File: src/rtl/sprite_anim_draw.sv
// Animated, scalable, mirrorable sprite drawer for the VGA object layer.
// Three-stage pipeline: coords -> ROM address -> ROM data -> drawing_request/mVGA_RGB.
module sprite_anim_draw #(
    parameter int OBJ_W      = 32,
    parameter int OBJ_H      = 32,
    parameter int NUM_FRAMES = 4,
    parameter int SCALE_LOG2 = 0,
    parameter int FRAME_HOLD = 6,
    parameter int LOOP       = 1,
    parameter int ADDR_W     = $clog2(NUM_FRAMES * OBJ_W * OBJ_H),
    parameter int FIDX_W     = (NUM_FRAMES > 1) ? $clog2(NUM_FRAMES) : 1
) (
    input  logic              CLK,
    input  logic              RESET,
    input  logic [10:0]       oCoord_X,
    input  logic [10:0]       oCoord_Y,
    input  logic [10:0]       ObjectStartX,
    input  logic [10:0]       ObjectStartY,
    input  logic              startOfFrame,
    input  logic              anim_en,
    input  logic              anim_restart,
    input  logic              flip_x,
    output logic [ADDR_W-1:0] rom_addr,
    input  logic [8:0]        rom_data,
    output logic              drawing_request,
    output logic [7:0]        mVGA_RGB,
    output logic [FIDX_W-1:0] frame_idx,
    output logic              anim_done
);

    localparam int          HOLD_W   = (FRAME_HOLD > 1) ? $clog2(FRAME_HOLD) : 1;
    localparam int          FRAME_SZ = OBJ_W * OBJ_H;
    localparam logic [11:0] SPAN_X   = 12'(OBJ_W << SCALE_LOG2);
    localparam logic [11:0] SPAN_Y   = 12'(OBJ_H << SCALE_LOG2);

    logic [11:0]       cx, cy, sx, sy, dx, dy, lx, lxf, ly;
    logic              hit;
    logic [ADDR_W-1:0] rom_addr_d, rom_addr_q;
    logic              hit_d1_q, hit_d2_q;
    logic              drq_q;
    logic [7:0]        rgb_q;
    logic [FIDX_W-1:0] frame_d, frame_q;
    logic [HOLD_W-1:0] hold_d, hold_q;
    logic              done_d, done_q;

    // 12-bit compare so a sprite straddling X=2047 does not wrap its end bound.
    always_comb begin
        cx  = {1'b0, oCoord_X};
        cy  = {1'b0, oCoord_Y};
        sx  = {1'b0, ObjectStartX};
        sy  = {1'b0, ObjectStartY};
        hit = (cx >= sx) && (cx < sx + SPAN_X) && (cy >= sy) && (cy < sy + SPAN_Y);
        dx  = cx - sx;
        dy  = cy - sy;
        lx  = dx >> SCALE_LOG2;
        ly  = dy >> SCALE_LOG2;
        lxf = flip_x ? (12'(OBJ_W - 1) - lx) : lx;
        rom_addr_d = '0;
        if (hit)
            rom_addr_d = ADDR_W'(frame_q) * ADDR_W'(FRAME_SZ)
                       + ADDR_W'(ly) * ADDR_W'(OBJ_W) + ADDR_W'(lxf);
    end

    always_comb begin
        frame_d = frame_q;
        hold_d  = hold_q;
        done_d  = done_q;
        if (anim_restart) begin
            frame_d = '0;
            hold_d  = '0;
            done_d  = 1'b0;
        end else if (startOfFrame && anim_en && !done_q) begin
            if (hold_q == HOLD_W'(FRAME_HOLD - 1)) begin
                hold_d = '0;
                if (frame_q == FIDX_W'(NUM_FRAMES - 1)) begin
                    if (LOOP != 0) frame_d = '0;
                    else           done_d  = 1'b1;
                end else begin
                    frame_d = frame_q + 1'b1;
                end
            end else begin
                hold_d = hold_q + 1'b1;
            end
        end
    end

    always_ff @(posedge CLK or posedge RESET) begin
        if (RESET) begin
            rom_addr_q <= '0;
            hit_d1_q   <= 1'b0;
            hit_d2_q   <= 1'b0;
            drq_q      <= 1'b0;
            rgb_q      <= 8'h00;
            frame_q    <= '0;
            hold_q     <= '0;
            done_q     <= 1'b0;
        end else begin
            rom_addr_q <= rom_addr_d;
            hit_d1_q   <= hit;
            hit_d2_q   <= hit_d1_q;
            drq_q      <= hit_d2_q & rom_data[8];
            rgb_q      <= hit_d2_q ? rom_data[7:0] : 8'h00;
            frame_q    <= frame_d;
            hold_q     <= hold_d;
            done_q     <= done_d;
        end
    end

    assign rom_addr        = rom_addr_q;
    assign drawing_request = drq_q;
    assign mVGA_RGB        = rgb_q;
    assign frame_idx       = frame_q;
    assign anim_done       = done_q;

endmodule
File: config.mk
export PLATFORM = asap7
export DESIGN_NAME = sprite_anim_draw
export DESIGN_NICKNAME = d
export VERILOG_FILES = /design/src/rtl/sprite_anim_draw.sv
export SDC_FILE = /design/constraint.sdc
export NUM_CORES = 1
export LEC_CHECK = 0
export ABC_AREA = 1
export BUFFER_PORTS_ARGS = -buffer_cell BUFx2_ASAP7_75t_R
export CAP_MARGIN = 20
export CORE_ASPECT_RATIO = 0.8
export CORE_MARGIN = 1
export CORE_UTILIZATION = 56
export CORNER = TC
export CTS_CLUSTER_SIZE = 14
export DETAILED_ROUTE_END_ITERATION = 10
export PLACE_DENSITY = 0.89
export REMOVE_ABC_BUFFERS = 1
export SLEW_MARGIN = 20
export SYNTH_ARGS = -nofsm -noshare
export SYNTH_HDL_FRONTEND = slang
export SYNTH_SLANG_ARGS = --single-unit
File: constraint.sdc
# times in ps, capacitances in fF
create_clock -name CLK -period 770 [get_ports CLK]
set_input_delay 154 -clock CLK [delete_from_list [all_inputs] [get_ports CLK]]
set_output_delay 154 -clock CLK [all_outputs]
set_load 2 [all_outputs]
==> results of run 1 <==
## worst paths after layout
path | from | end | slack [ps] | cells after the start
worst min register to register | hit_d1_q | hit_d2_q | 45 | 1
min in group asynchronous | RESET | hold_q[0] | 155 | 2
worst min-delay path | hit_d1_q | hit_d2_q | 45 | 1
worst max register to register | frame_idx[0] | rom_addr[11] | 455 | 9
worst max-delay path | oCoord_X[0] | rom_addr[11] | 130 | 23
max in group asynchronous | RESET | rom_addr[6] | 579 | 2
## Yosys cell counts (all sizes together) (2+ instances only)
| cell type | count |
|---|---|
| INV | 91 |
| NOR2 | 48 |
| NAND2 | 40 |
| XOR2 | 35 |
| DFFASRHQN | 28 |
| AOI21 | 27 |
| OAI21 | 21 |
| OA21 | 12 |
| XNOR2 | 12 |
| AND2 | 11 |
| AO21 | 11 |
| AND3 | 7 |
| BUF | 7 |
| FA | 5 |
| NAND3 | 4 |
| AOI221 | 2 |
| AOI22 | 2 |
| MAJ | 2 |
| NOR3 | 2 |
| OA22 | 2 |
| OR2 | 2 |
## routing by layer
metal / part of all wire / GRT usage / vias up
M7: 0 / 0 / -
M6: 0 / 0 / 0
M5: 0.059 / 0.02827 / 0
M4: 0.069 / 0.01768 / 42
M3: 0.47 / 0.1522 / 124
M2: 0.39 / 0.1692 / 1589
M1: - / - / 1314
## registers in the layout (all words and copies together) (netlist names)
name             count
mVGA_RGB             8
rom_addr            12
hold_q               3
hit_d2_q             1
hit_d1_q             1
drawing_request      1
frame_idx            2
## area by class of cell
type | count | share of cell area
clock buffers | 4 | 0.007414
inverters | 91 | 0.07716
multi-input cells | 250 | 0.5486
flip-flops and latches | 28 | 0.1999
well taps | 58 | 0.03185
tie cells | 29 | 0.02389
repair buffers | 81 | 0.1112
## power by group through the flow
stage / combinational [µW] / clock [µW] / sequential, µW
after floorplan: 87.7 / 0 / 26.9
after global placement: 100 / 0 / 27.0
after detailed placement: 102 / 0 / 27.0
after CTS: 102 / 20.5 / 26.0
after global routing: 107 / 21.6 / 26.1
final: 102 / 20.3 / 26.0
## stage by stage
step	cell area, µm²	utilization
2_1_floorplan	45.11	-
3_3_place_gp	52.71	0.6775
3_5_place_dp	52.71	0.6775
4_1_cts	53.10	0.6825
5_1_grt	53.10	0.6825
6_report	53.10	0.6825
## worst max-delay path: stages
cell and delay [ps]:
BUFx2 18, INVx2 10, NAND2x2 11, FAx1 40, INVx1 29, OAI21x1 14
AOI21x1 15, AOI21x1 19, OAI21x1 15, XOR2x2 42, NOR2x1 16, NAND2x1 26
NAND2x1 14, XOR2x2 36, FAx1 18, XOR2x2 40, XOR2x2 27, XOR2x2 33
XOR2x2 28, AND2x2 22, OAI21x1 12, NOR2x1 14, AOI21x1 12
## cell families after synthesis
kind of cell | share of synthesized area
AND/OR/NAND/NOR | 0.2496
buffers and inverters | 0.1063
AO/OA/AOI/OAI | 0.2058
XOR/XNOR | 0.1694
flip-flops | 0.2381
adder cells (fa/ha/maj) | 0.02879
other | 0.001963
==> impl_metrics.py, run 1 <==
metrics = {
    "setup_path": {
        "critPathKind": "in -> reg",
        "cp_data_required_time_ps": 800,
        "worst-path-max-fanout": 4,
        "worstSetupStartpointType": "input pin",
        "cp-end-kind": "flop",
        "timing.critical_path.arrival_ps": 670,
    },
    "cells_and_area": {
        "seq_cell_area_um2": 10.61,
        "multi_input_comb_area_um2": 29.13,
        "finalNonFillerCells": 541,
        "final_layout_size_suffix_gt1_frac": 0.3602,
        "fill_cells": 442,
        "commonest_cells_after_routing_fill_and_taps_aside": "INVx1, BUFx2, NOR2x1, NAND2x1, XOR2x2",
        "mostFrequentLayoutCell": "INVx1",
        "antenna_cells": 0,
        "layout-area-overhead-vs-synth_pct": 19.14,
        "final_nets": 548,
    },
    "drt": {
        "avgRoutedWirePerCell_um": 1.283,
        "routed-wl-m3_um": 329,
        "drt-total-wl_um": 694,
        "drt-m2-wl_um": 274,
        "remaining_drc_errors": 0,
        "m4_wirelength_um": 48,
        "avgViaCountPerCell": 5.673,
        "dr_total_vias": 3069,
        "drtAntennaViolNets": 0,
        "first_pass_iters": 2,
        "iteration_0_drc_count_of_the_detailed_router": 52,
    },
    "power_and_ir_drop": {
        "static-leakage-power_uw": 0.03515,
        "totalPowerFinal_uw": 147.9,
        "internal-power_uw": 78.88,
        "share_of_total_power_in_sequential_cells": 0.176,
        "ir_drop_uv": 1044,
        "p_switching_uw": 69.02,
        "switching_share": 0.4665,
        "pd_cells_mw_per_mm2": 2786,
        "clock_power_share": 0.137,
        "power_frac_comb": 0.687,
    },
    "clock_tree": {
        "cts_post_setup_buffers_inserted": 0,
        "clock_tree.htree_level_count": 1,
        "clock-sinks": 28,
        "clk_transition_reported_paths_ps": 45,
        "numCtsBuffers": 3,
        "cts_hold_buffers": 0,
        "clock_tree.buffer_depth": 2,
        "clock_tree_from_tritoncts": "built",
        "cts_root_buffer": "BUFx2",
        "clk-insertion-delay-late_ps": 51,
        "cts-resized-gates": 0,
    },
    "timing": {
        "post-route-period-util": 0.8306,
        "fin_hold_ws_ps": 44.73,
        "setup_tns_ps": 0,
        "setup_ws_ps": 130.4,
        "worstMarginPinSlew_ps": 226.1,
        "fin_skew_ps": 5.752,
        "relSlewSlack": 0.2934,
        "maxClockFrequency_mhz": 1564,
        "grt_setup_unrepaired": "no",
        "report.final.slew_viol_count": 0,
        "fin_crit_ps": 639.6,
        "final-hold-violation-count": 0,
        "setup_violations": 0,
    },
    "logic_synthesis": {
        "netlist_instances": 378,
        "ys_dominant_reg_cell": "DFFASRHQNx1",
        "synth_cell_type_count": 36,
        "syn_area_um2": 44.57,
        "ys_top_cells_by_area": "DFFASRHQNx1, XOR2x2, NOR2x1",
        "synth.yosys.seq_area_share": 0.2381,
        "syn_avg_cell_area_um2": 0.1179,
        "ys_async_sr_fraction": 1.000,
        "synth.ff_latch_count": 28,
        "yosys.area.top_type_share": 0.2381,
        "synthesis.yosys.warnings": 1,
        "post-synth-top-area-cell": "DFFASRHQNx1",
    },
    "floorplan": {
        "start_util": 0.5729,
        "rows": 29,
        "floorplan.core_area_um2": 77.80,
        "die_height_um": 9.979,
        "io_pins": 83,
        "fp.dieArea_um2": 119.5,
        "die_x_um": 11.97,
    },
    "placed_design": {
        "hpwlAfterDp_um": 642,
        "gpl.final_weighted_congestion": 0.5303,
        "port_buffers": 81,
        "detailedPlace.worstSlack_ps": 72.08,
        "dp_cells": 537,
    },
    "job": {
        "max-cap-violations": 0,
    },
    "grt": {
        "grt_max_degree": 29,
        "sum_of_overflow_across_all_layers_after_global_routing": 0,
        "gr-usage-all-layers": 0.07554,
        "grt_first_pass_wirelength_mm": 1.252,
        "number_of_global_route_vias_before_repair": 3187,
    },
    "min_path": {
        "hold_class": "reg -> reg",
    },
    "run_status": {
        "status": "completed",
    },
}
No activity file was read; power rests on OpenSTA's default activity.
==> inputs of run 2 (changes only) <==
Clock period 770 ps to 660 ps, I/O delays scaled along.
==> impl_metrics.py, run 2 (synthesized netlist as in run 1, its figures left out) <==
metrics = {
    "run_status": {
        "status": "completed",
    },
    "power_and_ir_drop": {
        "pd_cells_mw_per_mm2": 3269,
        "ir_drop_uv": 1445,
        "static-leakage-power_uw": 0.03557,
    },
    "timing": {
        "fin_skew_ps": 4.238,
        "post-route-period-util": 0.9115,
        "fin_crit_ps": 601.6,
        "worstMarginPinSlew_ps": 228.9,
        "setup_tns_ps": 0,
        "fin_hold_ws_ps": 44.17,
        "report.final.slew_viol_count": 0,
        "maxClockFrequency_mhz": 1662,
        "setup_violations": 0,
        "grt_setup_unrepaired": "no",
        "relSlewSlack": 0.2848,
        "final-hold-violation-count": 0,
    },
    "drt": {
        "m4_wirelength_um": 51,
        "drt-total-wl_um": 702,
        "iteration_0_drc_count_of_the_detailed_router": 35,
        "dr_total_vias": 3113,
        "drtAntennaViolNets": 0,
        "avgViaCountPerCell": 5.712,
        "drt-m2-wl_um": 276,
        "remaining_drc_errors": 0,
        "avgRoutedWirePerCell_um": 1.288,
        "first_pass_iters": 4,
        "routed-wl-m3_um": 332,
    },
    "floorplan": {
        "fp.dieArea_um2": 119.5,
        "floorplan.core_area_um2": 77.80,
        "io_pins": 83,
        "rows": 29,
        "die_x_um": 11.97,
        "start_util": 0.5729,
        "die_height_um": 9.979,
    },
    "grt": {
        "grt_max_degree": 29,
        "gr-usage-all-layers": 0.07625,
        "grt_first_pass_wirelength_mm": 1.252,
        "sum_of_overflow_across_all_layers_after_global_routing": 0,
        "number_of_global_route_vias_before_repair": 3184,
    },
    "clock_tree": {
        "cts-resized-gates": 0,
        "cts_post_setup_buffers_inserted": 0,
        "clock-sinks": 28,
        "clock_tree.htree_level_count": 1,
        "numCtsBuffers": 3,
        "clock_tree_from_tritoncts": "built",
        "clk_transition_reported_paths_ps": 43,
        "clk-insertion-delay-late_ps": 50,
        "cts_hold_buffers": 0,
        "clock_tree.buffer_depth": 2,
        "cts_root_buffer": "BUFx2",
    },
    "setup_path": {
        "critPathKind": "in -> reg",
        "worstRegToRegCells": 9,
        "cp_data_required_time_ps": 691,
        "timing.critical_path.arrival_ps": 632,
        "worstReg2RegEnd": "rom_addr[11]",
        "cp-end-kind": "flop",
        "r2r_start": "frame_idx[0]",
        "worst-path-max-fanout": 4,
        "worstSetupStartpointType": "input pin",
        "regToRegSetupSlack_ps": 345,
    },
    "cells_and_area": {
        "layout-area-overhead-vs-synth_pct": 19.92,
        "commonest_cells_after_routing_fill_and_taps_aside": "INVx1, BUFx2, NOR2x1, NAND2x1, XOR2x2",
        "layout.core_utilization": 0.6870,
        "antenna_cells": 0,
        "mostFrequentLayoutCell": "INVx1",
        "final_nets": 552,
        "multi_input_comb_area_um2": 29.13,
        "fill_cells": 452,
        "number_of_flip_flops_in_the_largest_register": 12,
        "final_layout_size_suffix_gt1_frac": 0.3655,
        "seq_cell_area_um2": 10.61,
    },
    "placed_design": {
        "port_buffers": 81,
        "hpwlAfterDp_um": 651.3,
        "gpl.final_weighted_congestion": 0.5203,
    },
    "min_path": {
        "hold_class": "reg -> reg",
        "worst_hold_startpoint": "hit_d1_q",
        "min_to": "hit_d2_q",
        "worst_hold_path.num_cells": 1,
    },
    "job": {
        "max-cap-violations": 0,
    },
}
## run 2: cell types whose count changed in the layout (fill, tap and decap cells not counted), sizes merged
cell	before	now
BUF	85	89
## run 2: report_power, final
group	switching, µW	total [µW]	internal (µW)
logic	66.5	121	54.3
registers	0.852	30.4	29.5
clock network	13.8	23.6	9.81
## run 2: critical path: stages
cell,delay (ps)
BUFx2,19
INVx2,11
NAND2x2,11
FAx1,27
INVx1,26
OAI21x1,13
AOI21x1,15
AOI21x1,19
OAI21x1,16
XOR2x2,42
NOR2x1,16
NAND2x1,25
NAND2x1,14
XOR2x2,36
FAx1,18
XOR2x2,40
XOR2x2,27
XOR2x2,33
XOR2x2,28
AND2x2,22
OAI21x1,13
NOR2x1,15
AOI21x1,12
## run 2: how the worst max path moves through the flow
stage,from,end,slack [ps],cells after the start
final,oCoord_X[0],rom_addr[11],58,23
after global routing,oCoord_X[0],rom_addr[11],42,23
after CTS,oCoord_X[0],rom_addr[11],57,23
after detailed placement,oCoord_X[0],rom_addr[11],-3,23
after global placement,oCoord_X[0],rom_addr[11],8,23
after floorplan,oCoord_X[0],rom_addr[11],25,22
## run 2: final cells by class
type / instances / share of cell area
multi-input cells: 250 / 0.5450
repair buffers: 85 / 0.1170
clock buffers: 4 / 0.007365
tie cells: 29 / 0.02373
inverters: 91 / 0.07665
flip-flops and latches: 28 / 0.1986
well taps: 58 / 0.03164
## run 2: stage by stage
| step | setup slack [ps] | instances | instance area [µm²] | total power [µW] |
|---|---|---|---|---|
| floorplan | 25.25 | 398 | 45.11 | 133.7 |
| global placement | 8.441 | 541 | 53.06 | 150.1 |
| detailed placement | -2.608 | 541 | 53.06 | 152.6 |
| CTS | 57.09 | 545 | 53.45 | 175.7 |
| global route | 42.38 | 545 | 53.45 | 182.8 |
| finish | 58.44 | 545 | 53.45 | 174.7 |
## run 2: per-layer routing
layer,GRT usage,share of wire
M7,0,0
M6,0,0
M5,0.03004,0.058
M4,0.02096,0.073
M3,0.1561,0.47
M2,0.1637,0.39
==> inputs of run 3 (changes only) <==
Settings changed: CORE_UTILIZATION 56 to 55, GPL_ROUTABILITY_DRIVEN from default to 0, PLACE_DENSITY 0.89 to 0.88.
==> impl_metrics.py, run 3 (synthesized netlist as in run 1, its figures left out) <==
metrics = {
    "clock_tree": {
        "clock_tree_from_tritoncts": "built",
        "clock_tree.buffer_depth": 2,
        "cts_hold_buffers": 0,
        "clk_transition_reported_paths_ps": 42,
        "cts_root_buffer": "BUFx2",
        "clock_tree.htree_level_count": 1,
        "clock-sinks": 28,
        "numCtsBuffers": 3,
        "cts-resized-gates": 0,
        "clk-insertion-delay-late_ps": 49,
        "cts_post_setup_buffers_inserted": 0,
    },
    "setup_path": {
        "worstRegToRegCells": 9,
        "r2r_start": "frame_idx[0]",
        "worst-path-max-fanout": 4,
        "cp_data_required_time_ps": 691,
        "critPathKind": "in -> reg",
        "crit_path_start": "oCoord_X[0]",
        "cp-end-kind": "flop",
        "worstSetupStartpointType": "input pin",
        "timing.critical_path.arrival_ps": 634,
    },
    "floorplan": {
        "die_height_um": 10.05,
        "fp.dieArea_um2": 121.3,
        "rows": 29,
        "io_pins": 83,
        "start_util": 0.5698,
        "floorplan.core_area_um2": 78.22,
        "die_x_um": 12.06,
    },
    "grt": {
        "grt_max_degree": 29,
        "gr-usage-m4": 0.01659,
        "sum_of_overflow_across_all_layers_after_global_routing": 0,
        "gr_peak_layer": "M2",
        "grt_first_pass_wirelength_mm": 1.237,
        "gr-usage-all-layers": 0.07506,
        "global_route.usage.m3": 0.1562,
        "number_of_global_route_vias_before_repair": 3079,
        "grt.m2_usage": 0.1621,
    },
    "cells_and_area": {
        "final_nets": 552,
        "commonest_cells_after_routing_fill_and_taps_aside": "INVx1, BUFx2, NOR2x1, NAND2x1, XOR2x2",
        "layout-area-overhead-vs-synth_pct": 19.92,
        "antenna_cells": 0,
        "mostFrequentLayoutCell": "INVx1",
        "final_layout_size_suffix_gt1_frac": 0.3655,
        "fill_cells": 433,
        "number_of_flip_flops_in_the_largest_register": 12,
    },
    "power_and_ir_drop": {
        "pd_cells_mw_per_mm2": 3267,
        "static-leakage-power_uw": 0.03557,
        "ir_drop_uv": 1225,
        "totalPowerFinal_uw": 174.6,
    },
    "timing": {
        "grt_setup_unrepaired": "no",
        "relSlewSlack": 0.3027,
        "setup_ws_ps": 56.53,
        "worstMarginPinSlew_ps": 223.1,
        "final-hold-violation-count": 0,
        "fin_skew_ps": 4.049,
        "fin_crit_ps": 603.5,
        "setup_tns_ps": 0,
        "maxClockFrequency_mhz": 1657,
        "setup_violations": 0,
        "post-route-period-util": 0.9143,
        "report.final.slew_viol_count": 0,
    },
    "run_status": {
        "status": "completed",
    },
    "drt": {
        "avgViaCountPerCell": 5.664,
        "iteration_0_drc_count_of_the_detailed_router": 60,
        "drt-total-wl_um": 715,
        "remaining_drc_errors": 0,
        "first_pass_iters": 3,
        "avgRoutedWirePerCell_um": 1.312,
        "dr_total_vias": 3087,
        "drtAntennaViolNets": 0,
    },
    "placed_design": {
        "hpwlAfterDp_um": 658.7,
        "detailedPlace.worstSlack_ps": -2.244,
        "port_buffers": 81,
    },
    "min_path": {
        "hold_class": "reg -> reg",
        "worst_hold_startpoint": "hit_d1_q",
        "worst_hold_path.num_cells": 1,
    },
    "job": {
        "max-cap-violations": 0,
    },
}
==> run 3: per-stage QoR <==
| step | utilization | cells | hold WS, ps | area (µm²) |
|---|---|---|---|---|
| final | 0.6833 | 545 | 45.27 | 53.45 |
| after global routing | 0.6833 | 545 | 48.06 | 53.45 |
| after CTS | 0.6833 | 545 | 45.26 | 53.45 |
| after detailed placement | 0.6783 | 541 | 47.67 | 53.06 |
| after global placement | 0.6783 | 541 | 46.95 | 53.06 |
| after floorplan | - | 398 | 46.63 | 45.11 |
==> run 3: where the power goes <==
group	total, µW	switching [µW]	internal [µW]
Combinational	121	66.5	54.2
Sequential	30.4	0.881	29.5
Clock	23.4	13.6	9.81
Total	175	81.0	93.6
==> run 3: final timing paths <==
path / endpoint / slack [ps]
worst max-delay path: rom_addr[11] / 57
worst max register to register: rom_addr[11] / 341
worst min-delay path: hit_d2_q / 45
max in group asynchronous: rom_addr[1] / 490
min in group asynchronous: hold_q[2] / 130
worst min register to register: hit_d2_q / 45
==> run 3: worst max-delay path, cell delays in order <==
cell and delay, ps:
BUFx2 19, INVx2 10, NAND2x2 11, FAx1 27, INVx1 25, OAI21x1 13, AOI21x1 16, AOI21x1 19
OAI21x1 15, XOR2x2 43, NOR2x1 16, NAND2x1 25, NAND2x1 14, XOR2x2 36, FAx1 19, XOR2x2 40
XOR2x2 27, XOR2x2 33, XOR2x2 28, AND2x2 22, OAI21x1 13, NOR2x1 15, AOI21x1 12
==> run 3: final cells by class <==
type / count / area, µm² / share of cell area
tie cells: 29 / 1.268 / 0.02373
multi-input cells: 250 / 29.13 / 0.5450
clock buffers: 4 / 0.3937 / 0.007365
repair buffers: 85 / 6.255 / 0.1170
inverters: 91 / 4.097 / 0.07665
flip-flops and latches: 28 / 10.61 / 0.1986
well taps: 58 / 1.691 / 0.03164
==> run 3: layer usage <==
layer / routed length [µm] / up-vias
M7: 0 / -
M6: 0 / 0
M5: 40 / 0
M4: 53 / 41
M3: 346 / 140
M2: 274 / 1584
M1: - / 1322
